===== config.mk =====
export PLATFORM = ihp-sg13g2
export DESIGN_NAME = fir_out_conditioner
export DESIGN_NICKNAME = d
export VERILOG_FILES = /design/src/rtl/fir_pkg.sv /design/src/rtl/fir_out_fifo.sv /design/src/rtl/fir_out_conditioner.sv
export SDC_FILE = /design/constraint.sdc
export NUM_CORES = 1
export LEC_CHECK = 0
export ABC_AREA = 1
export BUFFER_PORTS_ARGS = -buffer_cell sg13g2_buf_2
export CORE_ASPECT_RATIO = 0.5
export CORE_UTILIZATION = 40
export CTS_BUF_LIST = sg13g2_buf_4
export CTS_CLUSTER_SIZE = 6
export DETAILED_ROUTE_END_ITERATION = 8
export PLACE_DENSITY = 0.61
export SYNTH_ARGS = -nofsm -noshare
export SYNTH_HDL_FRONTEND = slang
export SYNTH_HIERARCHICAL = 1
export SYNTH_SLANG_ARGS = --single-unit

===== constraint.sdc =====
create_clock -name clock -period 3.45 [get_ports clock]
set_input_delay 0.8625 -clock clock [delete_from_list [all_inputs] [get_ports clock]]
set_output_delay 0.8625 -clock clock [all_outputs]
set_load 0.1 [all_outputs]

===== src/rtl/fir_pkg.sv =====
// Shared definitions for the FIR filter and its post-filter stages:
// default word widths, filter order and the round/shift/saturate helpers.
package fir_pkg;

  localparam int IN_W_DEF   = 14;
  localparam int OUT_W_DEF  = 8;
  localparam int FIR_ORDER  = 4;
  // One register per tap plus the output register before the first settled word.
  localparam int WARMUP_DEF = FIR_ORDER + 2;

  function automatic logic [32:0] roundShift(input logic [31:0] word,
                                             input int unsigned shift);
    logic [32:0] sum;
    sum = {1'b0, word} + (33'd1 << (shift - 1));
    return sum >> shift;
  endfunction

  function automatic logic satFlag(input logic [31:0] word,
                                   input int unsigned shift,
                                   input int unsigned outW);
    return roundShift(word, shift) > ((33'd1 << outW) - 33'd1);
  endfunction

  function automatic logic [31:0] roundShiftSat(input logic [31:0] word,
                                                input int unsigned shift,
                                                input int unsigned outW);
    logic [32:0] r;
    logic [32:0] maxVal;
    r      = roundShift(word, shift);
    maxVal = (33'd1 << outW) - 33'd1;
    return (r > maxVal) ? maxVal[31:0] : r[31:0];
  endfunction

endpackage


===== src/rtl/fir_out_fifo.sv =====
// Small synchronous first-word-fall-through FIFO; dout always shows the head entry.
module fir_out_fifo #(
  parameter int W     = 8,
  parameter int DEPTH = 4
) (
  input  logic                   clock,
  input  logic                   reset,
  input  logic                   push,
  input  logic [W-1:0]           din,
  input  logic                   pop,
  output logic [W-1:0]           dout,
  output logic [$clog2(DEPTH):0] count,
  output logic                   full,
  output logic                   empty
);

  localparam int AW    = $clog2(DEPTH);
  localparam int CNT_W = AW + 1;

  logic [W-1:0]     mem_q [DEPTH];
  logic [AW-1:0]    wrPtr_q;
  logic [AW-1:0]    rdPtr_q;
  logic [CNT_W-1:0] count_q;
  logic             doPush;
  logic             doPop;

  assign full   = (count_q == CNT_W'(DEPTH));
  assign empty  = (count_q == '0);
  assign doPop  = pop && !empty;
  // A push into a full FIFO only lands when the head leaves in the same cycle.
  assign doPush = push && (!full || doPop);
  assign dout   = mem_q[rdPtr_q];
  assign count  = count_q;

  always_ff @(posedge clock) begin
    if (reset) begin
      for (int i = 0; i < DEPTH; i++) mem_q[i] <= '0;
      wrPtr_q <= '0;
      rdPtr_q <= '0;
      count_q <= '0;
    end else begin
      if (doPush) begin
        mem_q[wrPtr_q] <= din;
        wrPtr_q        <= wrPtr_q + 1'b1;
      end
      if (doPop) rdPtr_q <= rdPtr_q + 1'b1;
      case ({doPush, doPop})
        2'b10:   count_q <= count_q + 1'b1;
        2'b01:   count_q <= count_q - 1'b1;
        default: count_q <= count_q;
      endcase
    end
  end

endmodule


===== src/rtl/fir_out_conditioner.sv =====
// Post-filter conditioner: drops pipeline-fill words, decimates, rounds and
// saturates to a narrow sample, and queues results behind valid/ready.
module fir_out_conditioner
  import fir_pkg::*;
#(
  parameter int IN_W   = IN_W_DEF,
  parameter int OUT_W  = OUT_W_DEF,
  parameter int SHIFT  = 6,
  parameter int WARMUP = WARMUP_DEF,
  parameter int DECIM  = 1,
  parameter int DEPTH  = 4
) (
  input  logic                   clock,
  input  logic                   reset,
  input  logic [IN_W-1:0]        fir_in,
  input  logic                   out_ready,
  output logic [OUT_W-1:0]       out_data,
  output logic                   out_valid,
  output logic                   sat_pulse,
  output logic                   ovf_flag,
  output logic [$clog2(DEPTH):0] fifo_count
);

  localparam int WARM_W = $clog2(WARMUP + 2);

  logic [WARM_W-1:0] warmCnt_q, warmCnt_d;
  logic [3:0]        phase_q, phase_d;
  logic [OUT_W-1:0]  stage1Data_q, stage1Data_d;
  logic              stage1Sat_q, stage1Sat_d;
  logic              stage1Push_q, stage1Push_d;
  logic              ovf_q, ovf_d;
  logic              eligible;
  logic              pop;
  logic              fifoFull;
  logic              fifoEmpty;

  assign eligible = (warmCnt_q == WARM_W'(WARMUP));
  assign pop      = out_ready && !fifoEmpty;

  always_comb begin
    warmCnt_d    = warmCnt_q;
    phase_d      = phase_q;
    stage1Data_d = OUT_W'(roundShiftSat(32'(fir_in), SHIFT, OUT_W));
    stage1Sat_d  = satFlag(32'(fir_in), SHIFT, OUT_W);
    stage1Push_d = eligible && (phase_q == 4'd0);
    ovf_d        = ovf_q | (stage1Push_q && fifoFull && !pop);
    if (!eligible) warmCnt_d = warmCnt_q + 1'b1;
    if (eligible) phase_d = (phase_q == 4'(DECIM - 1)) ? 4'd0 : phase_q + 4'd1;
  end

  always_ff @(posedge clock) begin
    if (reset) begin
      warmCnt_q    <= '0;
      phase_q      <= '0;
      stage1Data_q <= '0;
      stage1Sat_q  <= 1'b0;
      stage1Push_q <= 1'b0;
      ovf_q        <= 1'b0;
    end else begin
      warmCnt_q    <= warmCnt_d;
      phase_q      <= phase_d;
      stage1Data_q <= stage1Data_d;
      stage1Sat_q  <= stage1Sat_d;
      stage1Push_q <= stage1Push_d;
      ovf_q        <= ovf_d;
    end
  end

  fir_out_fifo #(
    .W     (OUT_W),
    .DEPTH (DEPTH)
  ) u_fifo (
    .clock (clock),
    .reset (reset),
    .push  (stage1Push_q),
    .din   (stage1Data_q),
    .pop   (pop),
    .dout  (out_data),
    .count (fifo_count),
    .full  (fifoFull),
    .empty (fifoEmpty)
  );

  assign out_valid = !fifoEmpty;
  assign sat_pulse = stage1Sat_q && stage1Push_q;
  assign ovf_flag  = ovf_q;

endmodule

# Word level (Yosys, flattened, before mapping)
# Memory sizes are Yosys's and may differ from the RTL's. A register that Yosys moved wholly into a read port is not among the register bits.
# Cells that the tools add are included.
# totals
regBits,25
latch_bits,0
ramBits,32
romBits,0
output_inout_bits,14
wordCells,51
memories,1
# memory_table
name,depth,word_bits,rd,rd_ports_with_merged_regs,write_ports,line_no,source
u_fifo.mem_q,4,8,1,1,4,fir_out_fifo.sv:20,logic [W-1:0] mem_q [DEPTH];
# op_classes
add_sub_neg,7
mul,0
div,0
n_lt_le_gt_ge,1
n_eq_ne,4
shift,0
n_mux,13
bitwise,1
reduce_logical,15
# op_table
cell,n
8-bit 2-to-1 mux,2
"14-bit by 6-bit adder with 15-bit output, second input constant",1
"9-bit by 8-bit > comparator with 1-bit output, second input constant",1
8-bit OR reduction,1
1-bit logical AND,7
"3-bit by 1-bit adder with 3-bit output, second input constant",2
"3-bit equality test, second input constant",2
1-bit 2-to-1 mux,6
2-bit 2-to-1 mux,3
3-bit case mux with 2 select lines,1
"2-bit by 1-bit adder with 2-bit output, second input constant",2
"4-bit by 1-bit adder with 4-bit output, second input constant",1
4-bit logical NOT,1
4-bit 2-to-1 mux,1
1-bit logical NOT,3
3-bit logical NOT,1
"3-bit by 1-bit subtractor with 3-bit output, second input constant",1
"2-bit by 1-bit equality test with 1-bit output, second input constant",1
"2-bit equality test, second input constant",1
2-bit nonzero test,1
1-bit logical OR,1
1-bit bitwise OR,1

# Logic depth before layout (Yosys ltp)
# Gate-level depths: netlist (run 1).
# logic_depth
depth_word,11
mapped_depth,13
depth_no_buf,12

# Modules after synthesis
# The synthesis (run 1) kept the hierarchy.
# modules_own_cells
module,instances,cells_per_inst,area_each_um2,seq_area_each_um2
fir_out_fifo,1,255,3737.4,2008.5
fir_out_conditioner,1,99,1518.7,881.8

# Least setup slack after synthesis (run 1)
# No wires, ideal clock.
# synth_timing
kind,reg2out
from,register (tool-made name)
to,output port out_data[1]
arrival_ps,1241
required_time_ps,2588
path_slack_ps,1346
path_stages_with_launch,6
n_path_buf,2
cell_sequence,dfrbpq_1 > buf_1 > inv_1 > buf_1 > nand2_1 > a22oi_1
# synth_rtl
element,line_no,source
to (decl),fir_out_conditioner.sv:17,"output logic [OUT_W-1:0] out_data,"

==> results of run 1 <==
==> worst min-delay path: stages (launching register included) <==
cell	delay, ps
dfrbpq_1	180
inv_1	30
a21oi_1	50
==> state kept, by name, summed over array words and instances (netlist names), 2 cells and up, named ones only <==
name	flops
u_fifo/count	3
warmCnt_q	3
phase_q	4
u_fifo/wrPtr_q	2
stage1Data_q	8
u_fifo/rdPtr_q	2
u_fifo/mem_q	32
==> metal layers <==
layer   track usage (%)  vias to the layer above  wire length, um
Metal3            9.427                       14             4087
Metal1                -                     1330                -
Metal4                0                        2               23
Metal2            11.47                      954             4101
Metal5                0                        -                4
==> path summary, 6_finish.rpt <==
kind,to,slack [ps],cells after the start
hold reg to reg,u_fifo/mem_q[3][1],290,2
setup reg to reg,u_fifo/mem_q[3][3],1790,13
setup / recovery,out_data[3],1260,6
hold / removal,u_fifo/mem_q[3][1],290,2
==> kinds of logic after synthesis <==
family                 count (synthesis)  synth area share [%]
AO/OA/AOI/OAI                         63                 11.56
AND/OR/NAND/NOR                      158                 24.34
other                                  2                0.2762
flip-flops                            59                 54.99
buffers and inverters                 70                 8.285
XOR/XNOR                               2                0.5523
==> cell type report <==
cell class                 instances  area, um^2  area share (%)
clock buffer                      17       246.8           3.998
inverter                          62       342.9           5.556
timing repair buffer              38       321.1           5.203
multi-input combinational        223        1916           31.04
sequential                        59        2890           46.83
clock inverter                     5       27.22          0.4409
tie                               59       428.2           6.937
==> synthesized netlist by cell type <==
cell / n / share of area [%]
buf_2: 1 / 0.17
nor2b_1: 5 / 0.86
a22oi_1: 8 / 1.7
buf_8: 2 / 0.90
xnor2_1: 2 / 0.55
nor3_1: 9 / 1.6
nand2_1: 77 / 11
nor2_2: 5 / 1.0
buf_1: 5 / 0.69
nand2b_1: 1 / 0.17
inv_1: 59 / 6.1
a21oi_2: 4 / 1.1
nor2_1: 26 / 3.6
a21oi_1: 31 / 5.4
nand3_1: 26 / 4.5
nand4_1: 3 / 0.62
nand2_2: 3 / 0.62
o21ai_1: 20 / 3.5
nor4_1: 1 / 0.21
nor3_2: 1 / 0.31
tiehi: 2 / 0.28
nand3b_1: 1 / 0.24
dfrbpq_1: 59 / 55
inv_2: 3 / 0.41
==> cell usage in the layout, fill, tap and decap left out <==
master	count
nand2_1	77
inv_1	64
nor2b_1	5
nand3b_1	1
o21ai_1	20
a21oi_1	31
tiehi	59
dfrbpq_1	59
nand3_1	26
nor3_2	1
buf_4	17
nand2_2	3
xnor2_1	2
nor2_1	26
a22oi_1	8
nand4_1	3
buf_2	25
inv_2	3
a21oi_2	4
nor4_1	1
nor3_1	9
nor2_2	5
nand2b_1	1
buf_1	13
==> metrics by stage <==
step                      instances  hold WS, ps  utilization [%]  setup WS [ps]  instance area (um^2)
after global routing            463        306.2            48.07           1123                  6173
after floorplan                 411        266.7                -           1346                  5670
after CTS                       463        294.8            48.07           1235                  6173
after detailed placement        441        284.6            45.94           1325                  5899
after global placement          441        281.1            45.94           1341                  5899
final                           463        290.8            48.07           1259                  6173
==> power by group through the flow <==
stage,combinational (mW),clock (mW),sequential [mW]
floorplan,0.0292,0,0.952
global route,0.0479,0.386,0.943
detailed placement,0.0404,0,0.953
finish,0.0412,0.347,0.942
CTS,0.0406,0.357,0.942
global placement,0.0400,0,0.953
==> metrics.md, run 1 <==
| Metric | Value |
|---|---|
| GPL Wtd Cong | `0.4804` |
| First-pass GRT wire length | `13450 um` |
| Root buf cell | `buf_4` |
| Fin Setup TNS | `0 ps` |
| Area Growth Syn to Fin | `17.43%` |
| Vias | `2300` |
| Tapcells | `0` |
| Num rows | `21` |
| Per-cell routed wire length | `17.75 um` |
| Most Frequent Cell on Critical Path | `buf_1` |
| CP delay by family, top | `buffers and inverters` |
| Drt initial violations | `81` |
| CTS tree | `done` |
| Worst-path cell chain | `inv_1 > buf_1 > buf_1 > nand2_1 > a22oi_1 > buf_2` |
| Ant diodes | `0` |
| Die Span X | `197.1 um` |
| Clock share of power | `26.1%` |
| Hold crit path type | `reg -> reg` |
| Cts repair resizes | `0` |
| Fmax | `456.4 MHz` |
| Setup Skew | `6.580 ps` |
| Post-CTS Setup Bufs | `0` |
| P_int | `1.133 mW` |
| Avg Cell Area, Syn | `14.85 um^2` |
| FILL cells | `784` |
| Largest net degree at the start of global routing | `17` |
| Leakage | `437.1 nW` |
| VDD IR max | `0.003960 V` |
| CTS Buffer Depth | `2` |
| Total gr overflow | `0` |
| Max-fanout violation count | `1` |
| CTS Hold Bufs | `0` |
| Drc violations | `0` |
| Starting density of the core | `40.94%` |
| Synthesis Warnings | `4` |
| Worst path required time | `2590 ps` |
| GRT Total Usage | `5.179%` |
| Worst Max-Slew Pin Slew | `281.0 ps` |
| Number of CTS-inserted buffers | `17` |
| Antenna violations before repair | `0` |
| Tcrit/Tclk final | `63.51%` |
| RR Startpoint | `u_fifo/count[0]` |
| Power Dens Cells | `215.6 nW/um^2` |
| Core area | `12840 um^2` |
| Comb pwr share | `3.1%` |
| DP HPWL | `6447 um` |
| Cells after Synth | `354` |
| Slowest stage cell on the critical path | `buf_2` |
| CTS sink cnt | `59` |
| Vias per inst | `4.968` |
| Maxcap violations | `0` |
| RSZ-0062 raised after global routing | `false` |
| Drt total wl | `8216 um` |
| Worst-Skew Late Latency | `290 ps` |
| CP peak stage delay | `250 ps` |
| Die area | `22880 um^2` |
| Type of origin of the critical path | `flip-flop` |
| Critical Path Fanout Max | `8` |
| Net Sw Power | `0.1972 mW` |
| Final net count | `477` |
| Failing checks | `fanout limit` |
| Share of layout cells above drive strength 1 | `12.53%` |
| Status | `finished, violations left` |
| Min cycle time layout | `2191 ps` |
| Buf+Inv Stages, Crit Path | `4` |
| Setup violation total in the final timing report | `0` |
| Port Buf Inserts | `25` |
| Total power | `1.331 mW` |
| Crit path DAT | `1330 ps` |
| ANT nets after route | `0` |
| CTS HTree Levels | `4` |
| Max-slew headroom | `88.79%` |
| Net Sw Frac | `14.82%` |
| Sequential share of the synthesized area | `54.99%` |
| Die Height | `116.1 um` |
| Final Hold Vio Count | `0` |
| I/O pin total | `31` |
| Fin. max-slew vios | `0` |
| Clock transition at path regs | `40 ps` |
| Kind of critical path | `reg -> out` |
| Yosys reg bits | `59` |
| Post-Syn Area | `5256 um^2` |
| Drt pass-1 iters | `4` |
| Crit. End Element | `primary output` |
| Yosys cell types | `24` |
| Vias in the first global route | `2334` |
| HP Start | `u_fifo/mem_q[3][1]` |
| Sequential share of power | `70.8%` |
No activity file was read; power rests on OpenSTA's default activity.
==> run 2, diff against run 1 <==
- PLACE_DENSITY: 0.61 -> 0.63
- clock period: 3.45 -> 1.95 ns (I/O delays scaled with it)
==> run 2 against run 1 <==
Net effect:
- the flow still finishes with violations (fanout limit)
- largest power group unchanged
- highest routed layer is now Metal4
- clock power grew 78%
- sequential power grew 77%
- critical path depth shrank 1
- die area is the same
- global-route usage shrank 0.16 points
- worst setup slack lost 1100 ps
- sequential cell count is the same
- wire length shrank 2.1%
==> metrics.md, run 2 (same netlist as run 1, synthesis figures left out) <==
| Metric | Value |
|---|---|
| Status | `finished, violations left` |
| Failing checks | `fanout limit` |
| Gr busiest metal | `Metal2` |
| CTS HTree Levels | `4 (unchanged)` |
| GRT Total Usage | `5.022% (-0.16 points)` |
| Crit. End Element | `primary output` |
| Placed cells | `441 (unchanged)` |
| Setup Skew | `6.513 ps (-0.06745 ps)` |
| Non-filler instance count after layout | `463 (unchanged)` |
| Core area | `12840 um^2 (unchanged)` |
| DP HPWL | `6313 um (-2.1%)` |
| Die Height | `116.1 um (unchanged)` |
| Fin Setup TNS | `0 ps (unchanged)` |
| Worst path required time | `1460 ps (-1130 ps)` |
| Max-slew headroom | `89.08% (+0.28 points)` |
| Drt initial violations | `46 (-43%)` |
| Setup violation total in the final timing report | `0 (unchanged)` |
| Commonest non-fill, non-tap cells in the layout | `nand2_1, inv_1, dfrbpq_1, tiehi, a21oi_1` |
| CTS sink cnt | `59 (unchanged)` |
| First-pass GRT wire length | `13170 um (-2.1%)` |
| CP peak stage delay | `250 ps (about the same)` |
| Maxcap violations | `0 (unchanged)` |
| Largest register FFs | `32 (unchanged)` |
| Post-CTS Setup Bufs | `0 (unchanged)` |
| Net Sw Frac | `14.85% (+0.036 points)` |
| Hold crit path type | `reg -> reg` |
| Area Growth Syn to Fin | `17.47% (about the same)` |
| Critical Path Fanout Max | `8 (unchanged)` |
| CTS Buffer Depth | `2 (unchanged)` |
| Tapcells | `0 (unchanged)` |
| Power Dens Cells | `381.5 nW/um^2 (+77%)` |
| Drt pass-1 iters | `4 (unchanged)` |
| Final Hold Vio Count | `0 (unchanged)` |
| Ant diodes | `0 (unchanged)` |
| Share of layout cells above drive strength 1 | `12.74% (+0.22 points)` |
| Leakage | `433.2 nW (-0.89%)` |
| Slowest stage cell on the critical path | `buf_2` |
| CTS tree | `done` |
| Buf+Inv Stages, Crit Path | `3 (-1)` |
| Commonest non-fill, non-tap cell in the layout | `nand2_1` |
| Worst Max-Slew Pin Slew | `273.9 ps (-7.097 ps)` |
| Max-fanout violation count | `1 (unchanged)` |
| Largest register by flop count | `u_fifo/mem_q` |
| Sequential share of power | `70.8% (about the same)` |
| Cts repair resizes | `0 (unchanged)` |
| Vias per inst | `4.929 (-0.78%)` |
| Clock transition at path regs | `40 ps (about the same)` |
| Worst R2R Setup Slack | `460 ps (-1330 ps)` |
| Final net count | `477 (unchanged)` |
| Num rows | `21 (unchanged)` |
| Clock share of power | `26.1% (about the same)` |
| Drc violations | `0 (unchanged)` |
| Fin. max-slew vios | `0 (unchanged)` |
| Per-cell routed wire length | `17.37 um (-2.1%)` |
| Vias | `2282 (-0.78%)` |
| RSZ-0062 raised after global routing | `false` |
| Min cycle time layout | `1759 ps` |
| Grt Metal4 use | `0% (unchanged)` |
| Die Span X | `197.1 um (unchanged)` |
| I/O pin total | `31 (unchanged)` |
| Biggest regs | `u_fifo/mem_q (32), stage1Data_q (8), phase_q (4)` |
| GPL Wtd Cong | `0.4673 (-2.7%)` |
| Worst-path cell chain | `buf_1 > buf_1 > a21oi_1 > a22oi_1 > buf_2` |
| Drt total wl | `8042 um (-2.1%)` |
| Worst-Skew Late Latency | `270 ps (-20 ps)` |
| Total gr overflow | `0 (unchanged)` |
| Total power | `2.355 mW (+77%)` |
| Die area | `22880 um^2 (unchanged)` |
| CP delay by family, top | `buffers and inverters` |
| Crit path DAT | `1270 ps (-60 ps)` |
| GRT Metal3 Usage | `9.382% (-0.045 points)` |
| Vias in the first global route | `2308 (-1.1%)` |
| VDD IR max | `0.007356 V (+86%)` |
| Largest net degree at the start of global routing | `17 (unchanged)` |
| Root buf cell | `buf_4` |
| GR Util Metal2 | `10.80% (-0.66 points)` |
| Type of origin of the critical path | `flip-flop` |
| ANT nets after route | `0 (unchanged)` |
| Port Buf Inserts | `25 (unchanged)` |
| Fmax | `568.5 MHz` |
| P_int | `2.005 mW (+77%)` |
| Net Sw Power | `0.3499 mW (+77%)` |
| Starting density of the core | `40.94% (unchanged)` |
| Antenna violations before repair | `0 (unchanged)` |
| Kind of critical path | `reg -> out` |
| Tcrit/Tclk final | `90.20%` |
| Most Frequent Cell on Critical Path | `buf_1` |
| Number of CTS-inserted buffers | `17 (unchanged)` |
| CTS Hold Bufs | `0 (unchanged)` |
| Comb pwr share | `3.1% (about the same)` |
[run 2: layer usage]
metal | vias to the layer above | wire length, um
Metal1 | 1326 | -
Metal2 | 944 | 3925
Metal3 | 12 | 4093
Metal4 | 0 | 23
Metal5 | - | 0
[run 2: area by class of cell]
type | instances | area (um^2)
clock buffer | 17 | 246.8
clock inverter | 5 | 27.22
fill | 788 | 6666
inverter | 62 | 342.9
multi-input combinational | 223 | 1916
sequential | 59 | 2890
tie | 59 | 428.2
timing repair buffer | 38 | 323.0
[run 2: stage by stage]
step                util, %  cell area [um^2]  hold WS [ps]  worst slack [ps]
global route          48.09              6174         309.9             22.15
floorplan                 -              5670         266.7             221.3
global placement      45.95              5900         279.9             333.4
finish                48.09              6174         293.1             191.1
detailed placement    45.95              5900         284.0             328.0
CTS                   48.09              6174         294.9             161.6
[run 2: power by group through the flow]
stage	sequential, mW	clock, mW	combinational (mW)
final	1.67	0.616	0.0731
after global routing	1.67	0.694	0.0845
after CTS	1.67	0.642	0.0720
after detailed placement	1.69	0	0.0716
after global placement	1.69	0	0.0707
after floorplan	1.68	0	0.0517
[run 2: path summary, 6_finish.rpt]
| path | start | cells after the start | end |
|---|---|---|---|
| max | flip-flop | 5 | out_data[3] |
| min | u_fifo/mem_q[3][2] | 2 | u_fifo/mem_q[3][2] |
| max reg2reg | u_fifo/count[2] | 12 | u_fifo/mem_q[1][5] |
| min reg2reg | u_fifo/mem_q[3][2] | 2 | u_fifo/mem_q[3][2] |
[run 2: worst min-delay path, stage by stage (launching register included)]
cell      delay, ps
dfrbpq_1        180
inv_1            30
a21oi_1          50
